File: src/rtl/lsu_subword_ctrl.sv
`default_nettype none
// ============================================================================
// Module   : lsu_subword_ctrl
// Brief    : Load/store unit in front of a word-wide data RAM. Sub-word
//            stores become a read-modify-write pair. Loads are sign- or
//            zero-extended and returned on a registered response channel.
// Options  : LSU_ALIGN_CHECK_EN - when defined, misaligned halfword and word
//            accesses are reported as errors and never touch the RAM.
// Revision : 1.0 - initial release
// ============================================================================
module lsu_subword_ctrl #(
  parameter int ADDR_W = 10,
  parameter int DATA_W = 32
) (
  input  logic              clk,
  input  logic              reset,
  input  logic              req_valid,
  output logic              req_ready,
  input  logic              req_we,
  input  logic [2:0]        req_funct3,
  input  logic [31:0]       req_addr,
  input  logic [DATA_W-1:0] req_wdata,
  output logic              resp_valid,
  input  logic              resp_ready,
  output logic [DATA_W-1:0] resp_rdata,
  output logic              resp_err,
  output logic [ADDR_W-1:0] ram_address,
  output logic [DATA_W-1:0] ram_write_data,
  output logic              ram_memwrite,
  input  logic [DATA_W-1:0] ram_read_data
);

  localparam logic [2:0] F3_B  = 3'b000;
  localparam logic [2:0] F3_H  = 3'b001;
  localparam logic [2:0] F3_W  = 3'b010;
  localparam logic [2:0] F3_BU = 3'b100;
  localparam logic [2:0] F3_HU = 3'b101;

  typedef enum logic [2:0] {
    S_IDLE   = 3'd0,
    S_LOAD   = 3'd1,
    S_RMW_RD = 3'd2,
    S_WRITE  = 3'd3,
    S_ERR    = 3'd4,
    S_RESP   = 3'd5
  } state_t;

  state_t              state_q, state_d;
  logic [2:0]          funct3_q;
  logic [ADDR_W+1:0]   addr_q;
  logic [DATA_W-1:0]   wdata_q;
  logic [DATA_W-1:0]   old_q;
  logic [DATA_W-1:0]   rdata_q;
  logic                err_q;

  logic                w_req_bad;
  logic [DATA_W-1:0]   w_load_ext;
  logic [DATA_W-1:0]   w_merge;
  logic [7:0]          w_byte;
  logic [15:0]         w_half;
  logic                w_accept;

  // Address bits above the RAM range are deliberately ignored (wrap-around).
  logic w_unused_addr_hi;
  assign w_unused_addr_hi = ^req_addr[31:ADDR_W+2];

  assign w_accept       = req_valid & req_ready;
  assign ram_address    = addr_q[ADDR_W+1:2];
  assign ram_write_data = w_merge;
  assign resp_rdata     = rdata_q;
  assign resp_err       = err_q;

  // Classify an incoming request as illegal (bad funct3, optionally misaligned).
  always_comb begin
    w_req_bad = 1'b0;
    case (req_funct3)
      F3_B, F3_H, F3_W: w_req_bad = 1'b0;
      F3_BU, F3_HU:     w_req_bad = req_we;   // unsigned forms exist only for loads
      default:          w_req_bad = 1'b1;
    endcase
`ifdef LSU_ALIGN_CHECK_EN
    if ((req_funct3[1:0] == 2'b01) && req_addr[0])
      w_req_bad = 1'b1;
    if ((req_funct3 == F3_W) && (req_addr[1:0] != 2'b00))
      w_req_bad = 1'b1;
`endif
  end

  // Lane select and extension of the RAM read word for loads.
  always_comb begin
    w_byte     = ram_read_data[{addr_q[1:0], 3'b000} +: 8];
    w_half     = ram_read_data[{addr_q[1], 4'b0000} +: 16];
    w_load_ext = ram_read_data;
    case (funct3_q)
      F3_B:    w_load_ext = {{24{w_byte[7]}}, w_byte};
      F3_H:    w_load_ext = {{16{w_half[15]}}, w_half};
      F3_BU:   w_load_ext = {24'd0, w_byte};
      F3_HU:   w_load_ext = {16'd0, w_half};
      default: w_load_ext = ram_read_data;
    endcase
  end

  // Write word: old word with the addressed lane replaced, or the full store data.
  always_comb begin
    w_merge = old_q;
    case (funct3_q)
      F3_B:    w_merge[{addr_q[1:0], 3'b000} +: 8] = wdata_q[7:0];
      F3_H:    w_merge[{addr_q[1], 4'b0000} +: 16] = wdata_q[15:0];
      default: w_merge = wdata_q;
    endcase
  end

  // FSM state register.
  always_ff @(posedge clk or posedge reset) begin
    if (reset) state_q <= S_IDLE;
    else       state_q <= state_d;
  end

  // Next-state and state-decoded outputs; RAM write enable depends only on state.
  always_comb begin
    state_d      = state_q;
    req_ready    = 1'b0;
    resp_valid   = 1'b0;
    ram_memwrite = 1'b0;
    case (state_q)
      S_IDLE: begin
        req_ready = 1'b1;
        if (req_valid) begin
          if (w_req_bad)                state_d = S_ERR;
          else if (!req_we)             state_d = S_LOAD;
          else if (req_funct3 == F3_W)  state_d = S_WRITE;
          else                          state_d = S_RMW_RD;
        end
      end
      S_LOAD:   state_d = S_RESP;
      S_RMW_RD: state_d = S_WRITE;
      S_WRITE: begin
        ram_memwrite = 1'b1;
        state_d      = S_RESP;
      end
      S_ERR:    state_d = S_RESP;
      S_RESP: begin
        resp_valid = 1'b1;
        if (resp_ready) state_d = S_IDLE;
      end
      default:  state_d = S_IDLE;
    endcase
  end

  // Request latch, RMW old-word capture and response data/error registers.
  always_ff @(posedge clk or posedge reset) begin
    if (reset) begin
      funct3_q <= 3'd0;
      addr_q   <= '0;
      wdata_q  <= '0;
      old_q    <= '0;
      rdata_q  <= '0;
      err_q    <= 1'b0;
    end else begin
      if (w_accept) begin
        funct3_q <= req_funct3;
        addr_q   <= req_addr[ADDR_W+1:0];
        wdata_q  <= req_wdata;
        if (w_req_bad) err_q <= 1'b1;
      end
      case (state_q)
        S_LOAD:   rdata_q <= w_load_ext;
        S_RMW_RD: old_q   <= ram_read_data;
        S_WRITE:  rdata_q <= '0;
        S_ERR:    rdata_q <= '0;
        S_RESP: begin
          if (resp_ready) begin
            rdata_q <= '0;
            err_q   <= 1'b0;
          end
        end
        default: ;
      endcase
    end
  end

endmodule
`default_nettype wire

File: config.mk
export PLATFORM = asap7
export DESIGN_NAME = lsu_subword_ctrl
export DESIGN_NICKNAME = d
export VERILOG_FILES = /design/src/rtl/lsu_subword_ctrl.sv
export SDC_FILE = /design/constraint.sdc
export NUM_CORES = 1
export LEC_CHECK = 0
export BUFFER_PORTS_ARGS = -buffer_cell BUFx2_ASAP7_75t_R
export CAP_MARGIN = 15
export CORE_UTILIZATION = 23
export CORNER = WC
export CTS_BUF_LIST = BUFx8_ASAP7_75t_R BUFx16f_ASAP7_75t_R
export DETAILED_ROUTE_END_ITERATION = 7
export SLEW_MARGIN = 30
export SYNTH_ARGS = -nofsm -noshare
export SYNTH_HDL_FRONTEND = slang
export SYNTH_SLANG_ARGS = --single-unit
File: constraint.sdc
# times in ps, capacitances in fF
create_clock -name clk -period 730 [get_ports clk]
set_clock_uncertainty 10 [all_clocks]
set_input_delay 182.5 -clock clk [delete_from_list [all_inputs] [get_ports clk]]
set_output_delay 182.5 -clock clk [all_outputs]
set_load 0.5 [all_outputs]
File: asap7_excerpts/config.mk
# Excerpt of asap7/config.mk
# The design's config.mk overrides what is set with ?=.
export DONT_USE_CELLS          = *x1p*_ASAP7* *xp*_ASAP7*
export DONT_USE_CELLS          += SDF* ICG*
export PLACE_DENSITY ?= 0.60
export MIN_ROUTING_LAYER       ?= M2
export MIN_CLK_ROUTING_LAYER   ?= M4
export MAX_ROUTING_LAYER       ?= M7
File: asap7_excerpts/tech.lef
# Excerpt of asap7/lef/asap7_tech_1x_201209.lef
LAYER M2
  TYPE ROUTING ;
  DIRECTION HORIZONTAL ;
  WIDTH 0.018 ;
  PITCH 0.045 0.036 ;
END M2
LAYER M3
  TYPE ROUTING ;
  DIRECTION VERTICAL ;
  PITCH 0.036 ;
  WIDTH 0.018 ;
END M3
LAYER M4
  TYPE ROUTING ;
  DIRECTION HORIZONTAL ;
  PITCH 0.048 ;
  WIDTH 0.024 ;
END M4
LAYER M5
  TYPE ROUTING ;
  DIRECTION VERTICAL ;
  PITCH 0.048 ;
  WIDTH 0.024 ;
END M5
LAYER M6
  TYPE ROUTING ;
  DIRECTION HORIZONTAL ;
  PITCH 0.064 ;
  WIDTH 0.032 ;
END M6
LAYER M7
  TYPE ROUTING ;
  DIRECTION VERTICAL ;
  PITCH 0.064 ;
  WIDTH 0.032 ;
  TYPE ROUTING ;
  DIRECTION VERTICAL ;
END M7
# Excerpt of asap7/lef/asap7sc7p5t_28_R_1x_220121a.lef
SITE asap7sc7p5t
  CLASS CORE ;
  SIZE 0.054 BY 0.270 ;
END asap7sc7p5t
File: asap7_excerpts/setRC.tcl
# Excerpt of asap7/setRC.tcl
# Resistance in kohm and capacitance in fF, per um of wire. Final timing uses extracted values instead.
set_layer_rc -layer M2 -resistance 4.62311E-02 -capacitance 1.84542E-01
set_layer_rc -layer M3 -resistance 3.63251E-02 -capacitance 1.53955E-01
set_layer_rc -layer M4 -resistance 2.03083E-02 -capacitance 1.89434E-01
set_layer_rc -layer M5 -resistance 1.93005E-02 -capacitance 1.71593E-01
set_layer_rc -layer M6 -resistance 1.18619E-02 -capacitance 1.76146E-01
set_layer_rc -layer M7 -resistance 1.25311E-02 -capacitance 1.47030E-01
set_wire_rc -signal -resistance 3.23151E-02 -capacitance 1.73323E-01
set_wire_rc -clock -resistance 5.13971E-02 -capacitance 1.44549E-01
File: asap7_excerpts/cells.lib
/* Excerpt of the cell library that the flow read, with its values unchanged. It holds, for a
   selection of cell families, the type with the most instances after synthesis. It also covers part
   of the worst setup path after synthesis. Some of that path's arcs have their delay table, in
   full. Where several tables fit an arc's edges, the slowest sets its delay; tables that set no
   delay on this path are left out. Units and nominal conditions, the same in each file, are given
   once. Other cells, attributes and tables are omitted. */
/* asap7/lib/NLDM/asap7sc7p5t_INVBUF_RVT_SS_nldm_220122.lib.gz */
library (asap7sc7p5t_INVBUF_RVT_SS_nldm_211120) {
  delay_model : table_lookup;
  capacitive_load_unit (1,ff);
  leakage_power_unit : "1pW";
  time_unit : "1ps";
  voltage_unit : "1V";
  nom_temperature : 100;
  nom_voltage : 0.63;
  operating_conditions (PVT_0P63V_100C) {
    process : 1;
    temperature : 100;
    voltage : 0.63;
  }
  lu_table_template (delay_template_7x7_x1) {
    variable_1 : input_net_transition;
    variable_2 : total_output_net_capacitance;
  }
  cell (BUFx3_ASAP7_75t_R) {
    area : 0.08748;
    pin (Y) {
      direction : output;
      function : "A";
      max_capacitance : 92.16;
      timing () {
        related_pin : "A";
        timing_sense : positive_unate;
        timing_type : combinational;
        cell_fall (delay_template_7x7_x1) {
          index_1 ("5, 10, 20, 40, 80, 160, 320");
          index_2 ("1.44, 2.88, 5.76, 11.52, 23.04, 46.08, 92.16");
          values ( \
            "24.8193, 28.1881, 33.8516, 43.8214, 62.7618, 100.097, 174.548", \
            "26.432, 29.8185, 35.4588, 45.4512, 64.3912, 101.754, 176.216", \
            "30.0864, 33.4763, 39.1304, 49.1311, 68.0859, 105.434, 179.877", \
            "37.0392, 40.4033, 46.0787, 56.0753, 74.8951, 112.239, 186.67", \
            "47.6339, 51.3206, 57.2445, 67.4644, 86.3942, 123.388, 197.774", \
            "61.529, 65.5229, 72.0153, 82.5057, 101.724, 138.992, 212.794", \
            "79.2514, 83.8899, 91.0093, 102.165, 121.673, 158.937, 233.361" \
          );
        }
      }
    }
    pin (A) {
      direction : input;
      capacitance : 0.587707;
    }
  }
  cell (INVx1_ASAP7_75t_R) {
    area : 0.04374;
    leakage_power () {
      value : 707.158;
    }
    pin (Y) {
      direction : output;
      function : "!A";
      max_capacitance : 46.08;
    }
    pin (A) {
      direction : input;
      capacitance : 0.578766;
    }
  }
}
/* asap7/lib/NLDM/asap7sc7p5t_OA_RVT_SS_nldm_211120.lib.gz */
library (asap7sc7p5t_OA_RVT_SS_nldm_211120) {
  lu_table_template (delay_template_7x7_x1) {
    variable_1 : input_net_transition;
    variable_2 : total_output_net_capacitance;
  }
  cell (OA21x2_ASAP7_75t_R) {
    area : 0.10206;
    leakage_power () {
      value : 2495.68;
    }
    pin (Y) {
      direction : output;
      function : "(A1 * B) + (A2 * B)";
      max_capacitance : 92.16;
    }
    pin (A1) {
      direction : input;
      capacitance : 0.513005;
    }
    pin (A2) {
      direction : input;
      capacitance : 0.542924;
    }
    pin (B) {
      direction : input;
      capacitance : 0.531608;
    }
  }
  cell (OA22x2_ASAP7_75t_R) {
    area : 0.1458;
    pin (Y) {
      direction : output;
      function : "(A1 * B1) + (A1 * B2) + (A2 * B1) + (A2 * B2)";
      max_capacitance : 92.16;
      timing () {
        related_pin : "A2";
        timing_sense : positive_unate;
        timing_type : combinational;
        when : "(!A1 * B1 * !B2)";
        cell_fall (delay_template_7x7_x1) {
          index_1 ("5, 10, 20, 40, 80, 160, 320");
          index_2 ("1.44, 2.88, 5.76, 11.52, 23.04, 46.08, 92.16");
          values ( \
            "37.7606, 43.3292, 52.3058, 67.6977, 96.2596, 152.227, 263.732", \
            "38.9607, 44.5254, 53.5035, 68.8987, 97.4653, 153.427, 264.942", \
            "41.7035, 47.257, 56.2288, 71.6352, 100.209, 156.182, 267.683", \
            "47.965, 53.4953, 62.483, 77.8904, 106.487, 162.471, 273.985", \
            "58.6709, 64.43, 73.616, 89.1338, 117.788, 173.748, 285.257", \
            "72.9414, 79.0067, 88.7062, 104.705, 133.849, 189.84, 301.274", \
            "92.0028, 98.8086, 109.142, 125.668, 154.944, 211.337, 323.21" \
          );
        }
      }
    }
    pin (A1) {
      direction : input;
      capacitance : 0.505509;
    }
    pin (A2) {
      direction : input;
      capacitance : 0.543659;
    }
    pin (B1) {
      direction : input;
      capacitance : 0.46075;
    }
    pin (B2) {
      direction : input;
      capacitance : 0.51334;
    }
  }
}
/* asap7/lib/NLDM/asap7sc7p5t_SEQ_RVT_SS_nldm_220123.lib */
library (asap7sc7p5t_SEQ_RVT_SS_nldm_220123) {
  cell (DFFASRHQNx1_ASAP7_75t_R) {
    area : 0.37908;
    leakage_power () {
      value : 4004.39;
    }
    pin (QN) {
      direction : output;
      function : "IQN";
      max_capacitance : 46.08;
    }
    pin (CLK) {
      direction : input;
      capacitance : 0.433982;
    }
    pin (D) {
      direction : input;
      capacitance : 0.527811;
    }
    pin (RESETN) {
      direction : input;
      capacitance : 0.704025;
    }
    pin (SETN) {
      direction : input;
      capacitance : 1.02641;
    }
    ff (IQN,IQNN) {
      clear : "!SETN";
      clocked_on : "CLK";
      next_state : "!D";
      preset : "!RESETN";
    }
  }
}
/* asap7/lib/NLDM/asap7sc7p5t_SIMPLE_RVT_SS_nldm_211120.lib.gz */
library (asap7sc7p5t_SIMPLE_RVT_SS_nldm_211120) {
  lu_table_template (delay_template_7x7_x1) {
    variable_1 : input_net_transition;
    variable_2 : total_output_net_capacitance;
  }
  cell (OR3x1_ASAP7_75t_R) {
    area : 0.08748;
    pin (Y) {
      direction : output;
      function : "(A) + (B) + (C)";
      max_capacitance : 46.08;
      timing () {
        related_pin : "A";
        timing_sense : positive_unate;
        timing_type : combinational;
        cell_fall (delay_template_7x7_x1) {
          index_1 ("5, 10, 20, 40, 80, 160, 320");
          index_2 ("0.72, 1.44, 2.88, 5.76, 11.52, 23.04, 46.08");
          values ( \
            "40.2782, 45.7847, 54.8203, 70.3233, 98.9317, 154.837, 266.233", \
            "41.0128, 46.5391, 55.5728, 71.062, 99.6926, 155.596, 266.997", \
            "43.2267, 48.7517, 57.772, 73.2835, 101.901, 157.831, 269.216", \
            "48.7704, 54.2611, 63.2867, 78.7947, 107.433, 163.352, 274.741", \
            "58.1873, 64.1409, 73.3708, 89.0467, 117.685, 173.83, 285.179", \
            "71.2779, 77.2032, 86.6937, 102.781, 132.016, 187.896, 299.295", \
            "89.822, 96.1613, 106.068, 122.492, 151.865, 208.502, 320.693" \
          );
        }
      }
    }
    pin (A) {
      direction : input;
      capacitance : 0.549179;
    }
    pin (B) {
      direction : input;
      capacitance : 0.510903;
    }
    pin (C) {
      direction : input;
      capacitance : 0.511424;
    }
  }
}
# Word-level counts from Yosys, hierarchy flattened

Index checks and enable logic that the tools add are counted.

Div/mod/pow operators: 0
Shift-type cells: 6
Multiplexer cells: 20
Bitwise gates (word level): 1
$lt $le $gt $ge: 0
Reduce and logical (&&, ||, !) cells: 10
$add $sub $neg: 2
Eq/ne operators: 14
Multipliers: 0

Operators with widths:

| cell                                                   | number |
|---|---|
| case mux 32 bit (4 select lines)                       | 1 |
| case mux 32 bit (3 select lines)                       | 1 |
| bitwise mux 32 bit                                     | 2 |
| case mux 32 bit (2 select lines)                       | 1 |
| 2-to-1 mux 32 bit                                      | 1 |
| variable shift 16 x 7 -> 32 bit (first input constant) | 1 |
| variable shift 8 x 7 -> 32 bit (first input constant)  | 1 |
| indexed part select 16 x 7 -> 32 bit                   | 1 |
| indexed part select 32 x 6 -> 16 bit                   | 1 |
| indexed part select 32 x 6 -> 8 bit                    | 1 |
| indexed part select 8 x 7 -> 32 bit                    | 1 |
| == test 3 bit (second input constant)                  | 6 |
| negation 5 -> 7 bit                                    | 2 |
| case mux 3 bit (4 select lines)                        | 1 |
| == test 3 x 1 -> 1 bit (second input constant)         | 3 |
| == test 3 x 2 -> 1 bit (second input constant)         | 3 |
| zero test 3 bit                                        | 3 |
| 2-to-1 mux 3 bit                                       | 3 |
| 2-to-1 mux 1 bit                                       | 8 |
| OR reduction 3 bit                                     | 2 |
| inequality test 2 bit (second input constant)          | 2 |
| AND reduction 2 bit                                    | 2 |
| OR reduction 2 bit                                     | 2 |
| nonzero test 3 bit                                     | 1 |
| other kinds (3)                                        | 3 |

Bits in read-only memories: 0
Memory bits (writable): 0
Logic and storage cells: 60
Output and inout port bits: 78
Memories kept: 0
Input port bits: 104
Latch bits: 0
Register bits after elaboration: 115

# Longest topological paths before layout

Word-level depth: 7
Gate-level depth with buffers: 7
Gate-level depth less buffers: 5

# Worst setup path after synthesis

OpenSTA, ideal clock, no wires.

Path kind: register -> output
Start point: reg addr_q[1]
End point: out ram_write_data[27]
Stages on the path, launching flop included: 7
Required time: 537.5 ps
Data arrival time: 355.5 ps
Path slack: 182.0 ps
Buffers on the path: 2
Cells stage by stage: DFFASRHQNx1 BUFx4f BUFx3 OR3x1 OA22x2 OA211x2 INVx1

Longest elaborated chain between the ends: 4
Elaborated cells on any way between the ends: 9
Classes of those cells: add/sub (2); shift (4); mux (3)

RTL lines:

| what                                                               | line     | RTL |
|---|---|---|
| from (decl)                                                        | 50       | `logic [ADDR_W+1:0] addr_q;` |
| from (signal assigned)                                             | 162      | `addr_q <= req_addr[ADDR_W+1:0];` |
| negation 5 -> 7 bit, on equally long branches                      | 108, 107 |  |
| indexed part select 16 x 7 -> 32 bit, or another cell as far along | 108      | `F3_H: w_merge[{addr_q[1], 4'b0000} +: 16] = wdata_q[15:0];` |
| bitwise mux 32 bit, on equally long branches                       | 108, 107 |  |
| case mux 32 bit (2 select lines) *                                 | 106      | `case (funct3_q)` |
| to (decl)                                                          | 28       | `output logic [DATA_W-1:0] ram_write_data,` |

Every way passes the cells marked *; elsewhere a longest branch is shown, timed or not.

# Worst setup path after layout

Start point: reg funct3_q[2]
End point: out ram_write_data[15]

Longest elaborated chain between the ends: 2
Elaborated cells on any way between the ends: 3
Classes of those cells: eq/ne (1); mux (1); reduce/logical (1)

RTL lines:

| what                                                             | line | RTL |
|---|---|---|
| from (decl)                                                      | 49   | `logic [2:0] funct3_q;` |
| from (signal assigned)                                           | 161  | `funct3_q <= req_funct3;` |
| == test 3 x 1 -> 1 bit / zero test 3 bit (equally long branches) | 106  |  |
| case mux 32 bit (2 select lines) *                               | 106  |  |

Marked as above.

# Cells and area after synthesis, for the excerpt's cell types

Cells by type:

| library cell     | number | total area (sq um) |
|---|---|---|
| DFFASRHQNx1      | 115    | 43.594 |
| OA21x2           | 105    | 10.716 |
| INVx1            | 84     | 3.674 |
| OR3x1            | 22     | 1.925 |
| OA22x2           | 10     | 1.458 |
| BUFx3            | 6      | 0.525 |
| other types (24) | 317    | 31.595 |
| all cells        | 659    | 93.487 |

# Slew, load and delay along the worst setup path after synthesis

OpenSTA, ideal clock, no wires.

Path kind: register -> output
Launch clock arrival: 0.0 ps

Arcs:

| library cell | arc       | edges        | input transition (ps) | fanout | load capacitance (fF) | arc delay (ps) |
|---|---|---|---|---|---|---|
| DFFASRHQNx1  | CLK to QN | rise to fall | 0.0                   | 2      | 1.87                  | 92.1 |
| BUFx4f       | A to Y    | fall to fall | 49.4                  | 10     | 6.07                  | 46.0 |
| BUFx3        | A to Y    | fall to fall | 23.3                  | 10     | 5.57                  | 39.9 |
| OR3x1        | A to Y    | fall to fall | 25.9                  | 8      | 3.99                  | 65.4 |
| OA22x2       | A2 to Y   | fall to fall | 50.3                  | 1      | 0.36                  | 46.5 |
| OA211x2      | B to Y    | fall to fall | 13.7                  | 1      | 0.58                  | 51.8 |
| INVx1        | A to Y    | fall to rise | 20.1                  | 1      | 0.50                  | 13.8 |

Data arrival time: 355.5 ps
Required time: 537.5 ps
Path slack: 182.0 ps

==> results <==
- For this run, the number of Yosys warnings is 1.
- The finished layout holds 1072 standard cells, fillers aside.
- The layout net count is 1015.
- Setup repair after global routing left no endpoint under its margin.
- The signal on the critical path passes through AND2x2 -> BUFx2 -> OA21x2 -> OA22x2 -> OAI21x1 -> BUFx2.
- The largest vdd supply drop is 2.21 mV.
- The setup path with the least slack is of type flip-flop to output pin.
- The logic depth of the worst setup path including buffers is 6.
- The core region is 401 sq um.
- The die is 22.2 microns wide.
- The initialized floorplan defines 74 standard-cell rows.
- The flow ran to the end, and the final reports show no timing, DRC or antenna violations.
- The final-layout fill cell count is 1913.
- Net switching is 35.8% of the power.
- In the post-route analysis, the smallest setup slack over all paths is 24.8 ps.
- For the worst setup path, the data arrival time is 513 ps.
- Grouping stages by cell kind, the critical path spends the most delay in compound AO/OA/AOI/OAI gates.
- The worst path buffer plus inverter count is 2.
- In this run the critical register-to-register path is launched from addr_q[1]$_DFFE_PP0P_.
- At the pin with the least slew margin, the transition time is 197 ps.
- The critical path endpoint is ram_write_data[15].
- Entering global routing, the biggest net connects 58 pins.
- The number of antenna diodes in the final layout is 0.
- The area growth from synthesis to final layout is 26.4%.
- The clock tree buffer depth is 2.
- The number of global-route vias before repair is 6610.
- The capturing point of the worst reg2reg path is resp_rdata[15]$_DFFE_PP0P_.
- The worst pin sits at a relative slew slack of 38.5%.
- Sequential cells were found to cover 46.6% of the synthesized design area.
- The number of violations reported at the end of detailed-routing iteration 0 is 224.
- The area of the mapped netlist is 93.5 sq um.
- The type of the most critical hold path is flip-flop to flip-flop.
- Once placement completed, the tool counted placed cells totaling 1036.
- 182 I/O pins were placed.
- In this run the register-to-register setup slack is 172 ps.
- Max-cap violations in this run came to 0.
- The count of endpoints failing hold in the final timing report is 0.
- The slowest library cell on the worst path is DFFASRHQNx1_ASAP7_75t_R.
- At the end of the flow the core is filled with cells to 29.4%.
- After detailed routing, the average wire length per cell comes to 2.54 microns.
- Before antenna repair, the detailed router went through 4 iterations.
- After synthesis the netlist holds a flip-flop and latch count of 115.
- The number of hold buffers added after CTS was 0.
- The routed layout has 7312 vias.
- The first-pass GRT wire length is 3980 microns.
- Dividing the final minimum period by the clock period gives 96.6%.
- The net switching power figure is 0.000334 W.
- For this run, the total global-route usage over all layers was measured as 6.78%.
- The worst setup path is launched from a flip-flop.
- Internal power comes to 0.000598 W.
- The cell seen most often among critical-path stages is BUFx2_ASAP7_75t_R.
- The number of pins with negative max-slew slack in the final report is 0.
- The TritonCTS buffer count is 17.
- In the layout the commonest cells are BUFx2_ASAP7_75t_R, DFFASRHQNx1_ASAP7_75t_R, TIEHIx1_ASAP7_75t_R, OA21x2_ASAP7_75t_R, INVx1_ASAP7_75t_R.
- The congestion estimate from routability-driven global placement came to 0.561.
- The maximum operating frequency is 1420 MHz.
- Measured in cells, the most critical reg-to-reg path has a length of 6.
- Summed over all nets, the half-perimeter wirelength after detailed placement is 2110 microns.
- The share of total power dissipated in the clock network is 22.4%.
- The final wirelength is 2720 microns.
- The static leakage is 1150 nW.
- On the worst path, the slowest cell contributes a delay of 105 ps.
- At the worst endpoint, the required time is 538 ps.
- The worst path in the final design needs a cycle of 705 ps, including I/O delays and setup.
- The fraction of final layout cells with drive strength greater than 1 is 39.7%.
- Combinational cells account for 45.0% of the total power.
- The vias per cell is 6.82.
- TritonCTS built the clock tree.
- The clock reaches the later pin of the worst-skew pair after 113 ps.
- For this configuration, the core starts out at a cell density of 23.3%.
- The count of buffers added on input and output ports is 161.
- Sequential cells account for 32.7% of the total power.
- CTS placed an instance of BUFx8_ASAP7_75t_R at the clock tree root.
- The post-synthesis average cell area is 0.142 sq um.
- The post-route antenna net violation count is 0.
- The library cell used most frequently in the layout, excluding fill and tap cells, is BUFx2_ASAP7_75t_R.
- The number of cells produced by synthesis is 659.
- In this run the worst path has a maximum fanout of 18.
- The final instance area is 118 sq um.
- The worst setup timing slack at the placement stage is 136 ps.
- For the final routed database, the setup TNS stands at 0 ps.
- The floorplan die height is 22.2 microns.
- After detailed routing, the number of remaining DRC violations is 0.
- The die covers 491 sq um.
- In this run the cell area measured after placement is 111 sq um.
- The H-tree was split into 4 levels.
- For this design, the sink count on the clock tree is 115.
- The clock-pin slew reported for the worst setup and hold paths after clock tree synthesis is 18 ps.
- Summed over all layers, the global routing overflow is 0.
- The launching instance or port of the critical path is funct3_q[2]$_DFFE_PP0P_.
- The type of element capturing the critical path is an output pin.
- For this design the ratio of total power to cell area is 7900 nW/um^2.
- Setup violations remaining at the end of the flow were counted as 0.
- The synthesized netlist contains 30 unique library cells.
## final cells by class
class                      instances  area, sq um  share of cell area [%]
clock buffer                      18         5.48                    4.64
clock inverter                    14         1.08                   0.913
inverter                          86         3.86                    3.27
multi-input combinational        396         41.3                    34.9
sequential                       115         43.6                    36.9
tap                              148         4.32                    3.65
tie                              115         5.03                    4.26
timing repair buffer             180         13.5                    11.5
## per-layer routing
metal / routed length [microns] / track usage, %
M7: 0 / 0
M6: 0 / 0
M5: 130 / 2.24
M4: 287 / 3.11
M3: 1300 / 13.2
M2: 1000 / 14.7
## cells in the mapped netlist
cell                     count  area share [%]
AND2x2_ASAP7_75t_R           9            0.84
AND2x4_ASAP7_75t_R           1            0.16
AND3x1_ASAP7_75t_R           8            0.75
AO21x1_ASAP7_75t_R          53             5.0
AO221x1_ASAP7_75t_R          5            0.78
AO222x2_ASAP7_75t_R          5            0.94
AO22x1_ASAP7_75t_R           7            0.98
AO32x1_ASAP7_75t_R           2            0.25
AOI21x1_ASAP7_75t_R          1            0.12
BUFx2_ASAP7_75t_R           51             4.0
BUFx3_ASAP7_75t_R            6            0.56
BUFx4f_ASAP7_75t_R           1            0.12
BUFx6f_ASAP7_75t_R           3            0.47
DFFASRHQNx1_ASAP7_75t_R    115              47
INVx1_ASAP7_75t_R           84             3.9
INVx2_ASAP7_75t_R            2            0.12
NAND2x1_ASAP7_75t_R         73             6.8
NAND2x2_ASAP7_75t_R          1            0.16
NOR2x1_ASAP7_75t_R           9            0.84
OA211x2_ASAP7_75t_R         11             1.4
OA21x2_ASAP7_75t_R         105              11
OA222x2_ASAP7_75t_R          6             1.1
OA22x2_ASAP7_75t_R          10             1.6
OAI21x1_ASAP7_75t_R         41             5.1
OAI22x1_ASAP7_75t_R         20             3.1
OR2x2_ASAP7_75t_R            3            0.28
OR3x1_ASAP7_75t_R           22             2.1
OR3x2_ASAP7_75t_R            2            0.22
OR4x1_ASAP7_75t_R            2            0.22
TIEHIx1_ASAP7_75t_R          1           0.047
## sequential cells by signal, indices dropped and copies added, names as in the netlist
signal / count
state_q: 3
resp_rdata: 32
old_q: 32
resp_err: 1
wdata_q: 32
addr_q: 12
funct3_q: 3
## worst min path at each step
stage / startpoint / end / slack (ps) / cells after the start
after detailed placement: resp_rdata[18]$_DFFE_PP0P_ / resp_rdata[18]$_DFFE_PP0P_ / 72 / 1
after global routing: resp_rdata[19]$_DFFE_PP0P_ / resp_rdata[19]$_DFFE_PP0P_ / 75 / 1
final: resp_rdata[19]$_DFFE_PP0P_ / resp_rdata[19]$_DFFE_PP0P_ / 73 / 1
after floorplan: resp_rdata[10]$_DFFE_PP0P_ / resp_rdata[10]$_DFFE_PP0P_ / 69 / 1
after CTS: resp_rdata[10]$_DFFE_PP0P_ / resp_rdata[10]$_DFFE_PP0P_ / 73 / 1
after global placement: resp_rdata[12]$_DFFE_PP0P_ / resp_rdata[12]$_DFFE_PP0P_ / 73 / 1
## repair_timing
| action | in CTS | in global routing |
|---|---|---|
| endpoints found under the setup margin | 0 | 16 |
| setup buffers | 0 | 2 |
| gates resized for setup | 0 | 2 |
## power by group through the flow
stage | registers [W] | clock network, W | logic [W]
floorplan | 0.000289 | 0 | 0.000338
global placement | 0.000308 | 0 | 0.000417
detailed placement | 0.000308 | 0 | 0.000419
CTS | 0.000306 | 0.000212 | 0.000421
global route | 0.000310 | 0.000218 | 0.000445
finish | 0.000305 | 0.000209 | 0.000420
## through the flow
| stage | hold WS, ps | power (W) |
|---|---|---|
| after floorplan | 69.1 | 0.000627 |
| after global placement | 72.8 | 0.000725 |
| after detailed placement | 72.4 | 0.000728 |
| after CTS | 72.9 | 0.000939 |
| after global routing | 74.7 | 0.000973 |
| final | 72.6 | 0.000933 |
## cells by family (layout without fill, tap and decap cells)
family / after synthesis / in the layout / synth area share, %
other cells: 1 / 115 / 0.0468
flops: 115 / 115 / 46.6
compound gates: 266 / 266 / 31.8
buf+inv: 147 / 298 / 9.19
simple gates: 130 / 130 / 12.4
(Power assumes the default switching activity.)
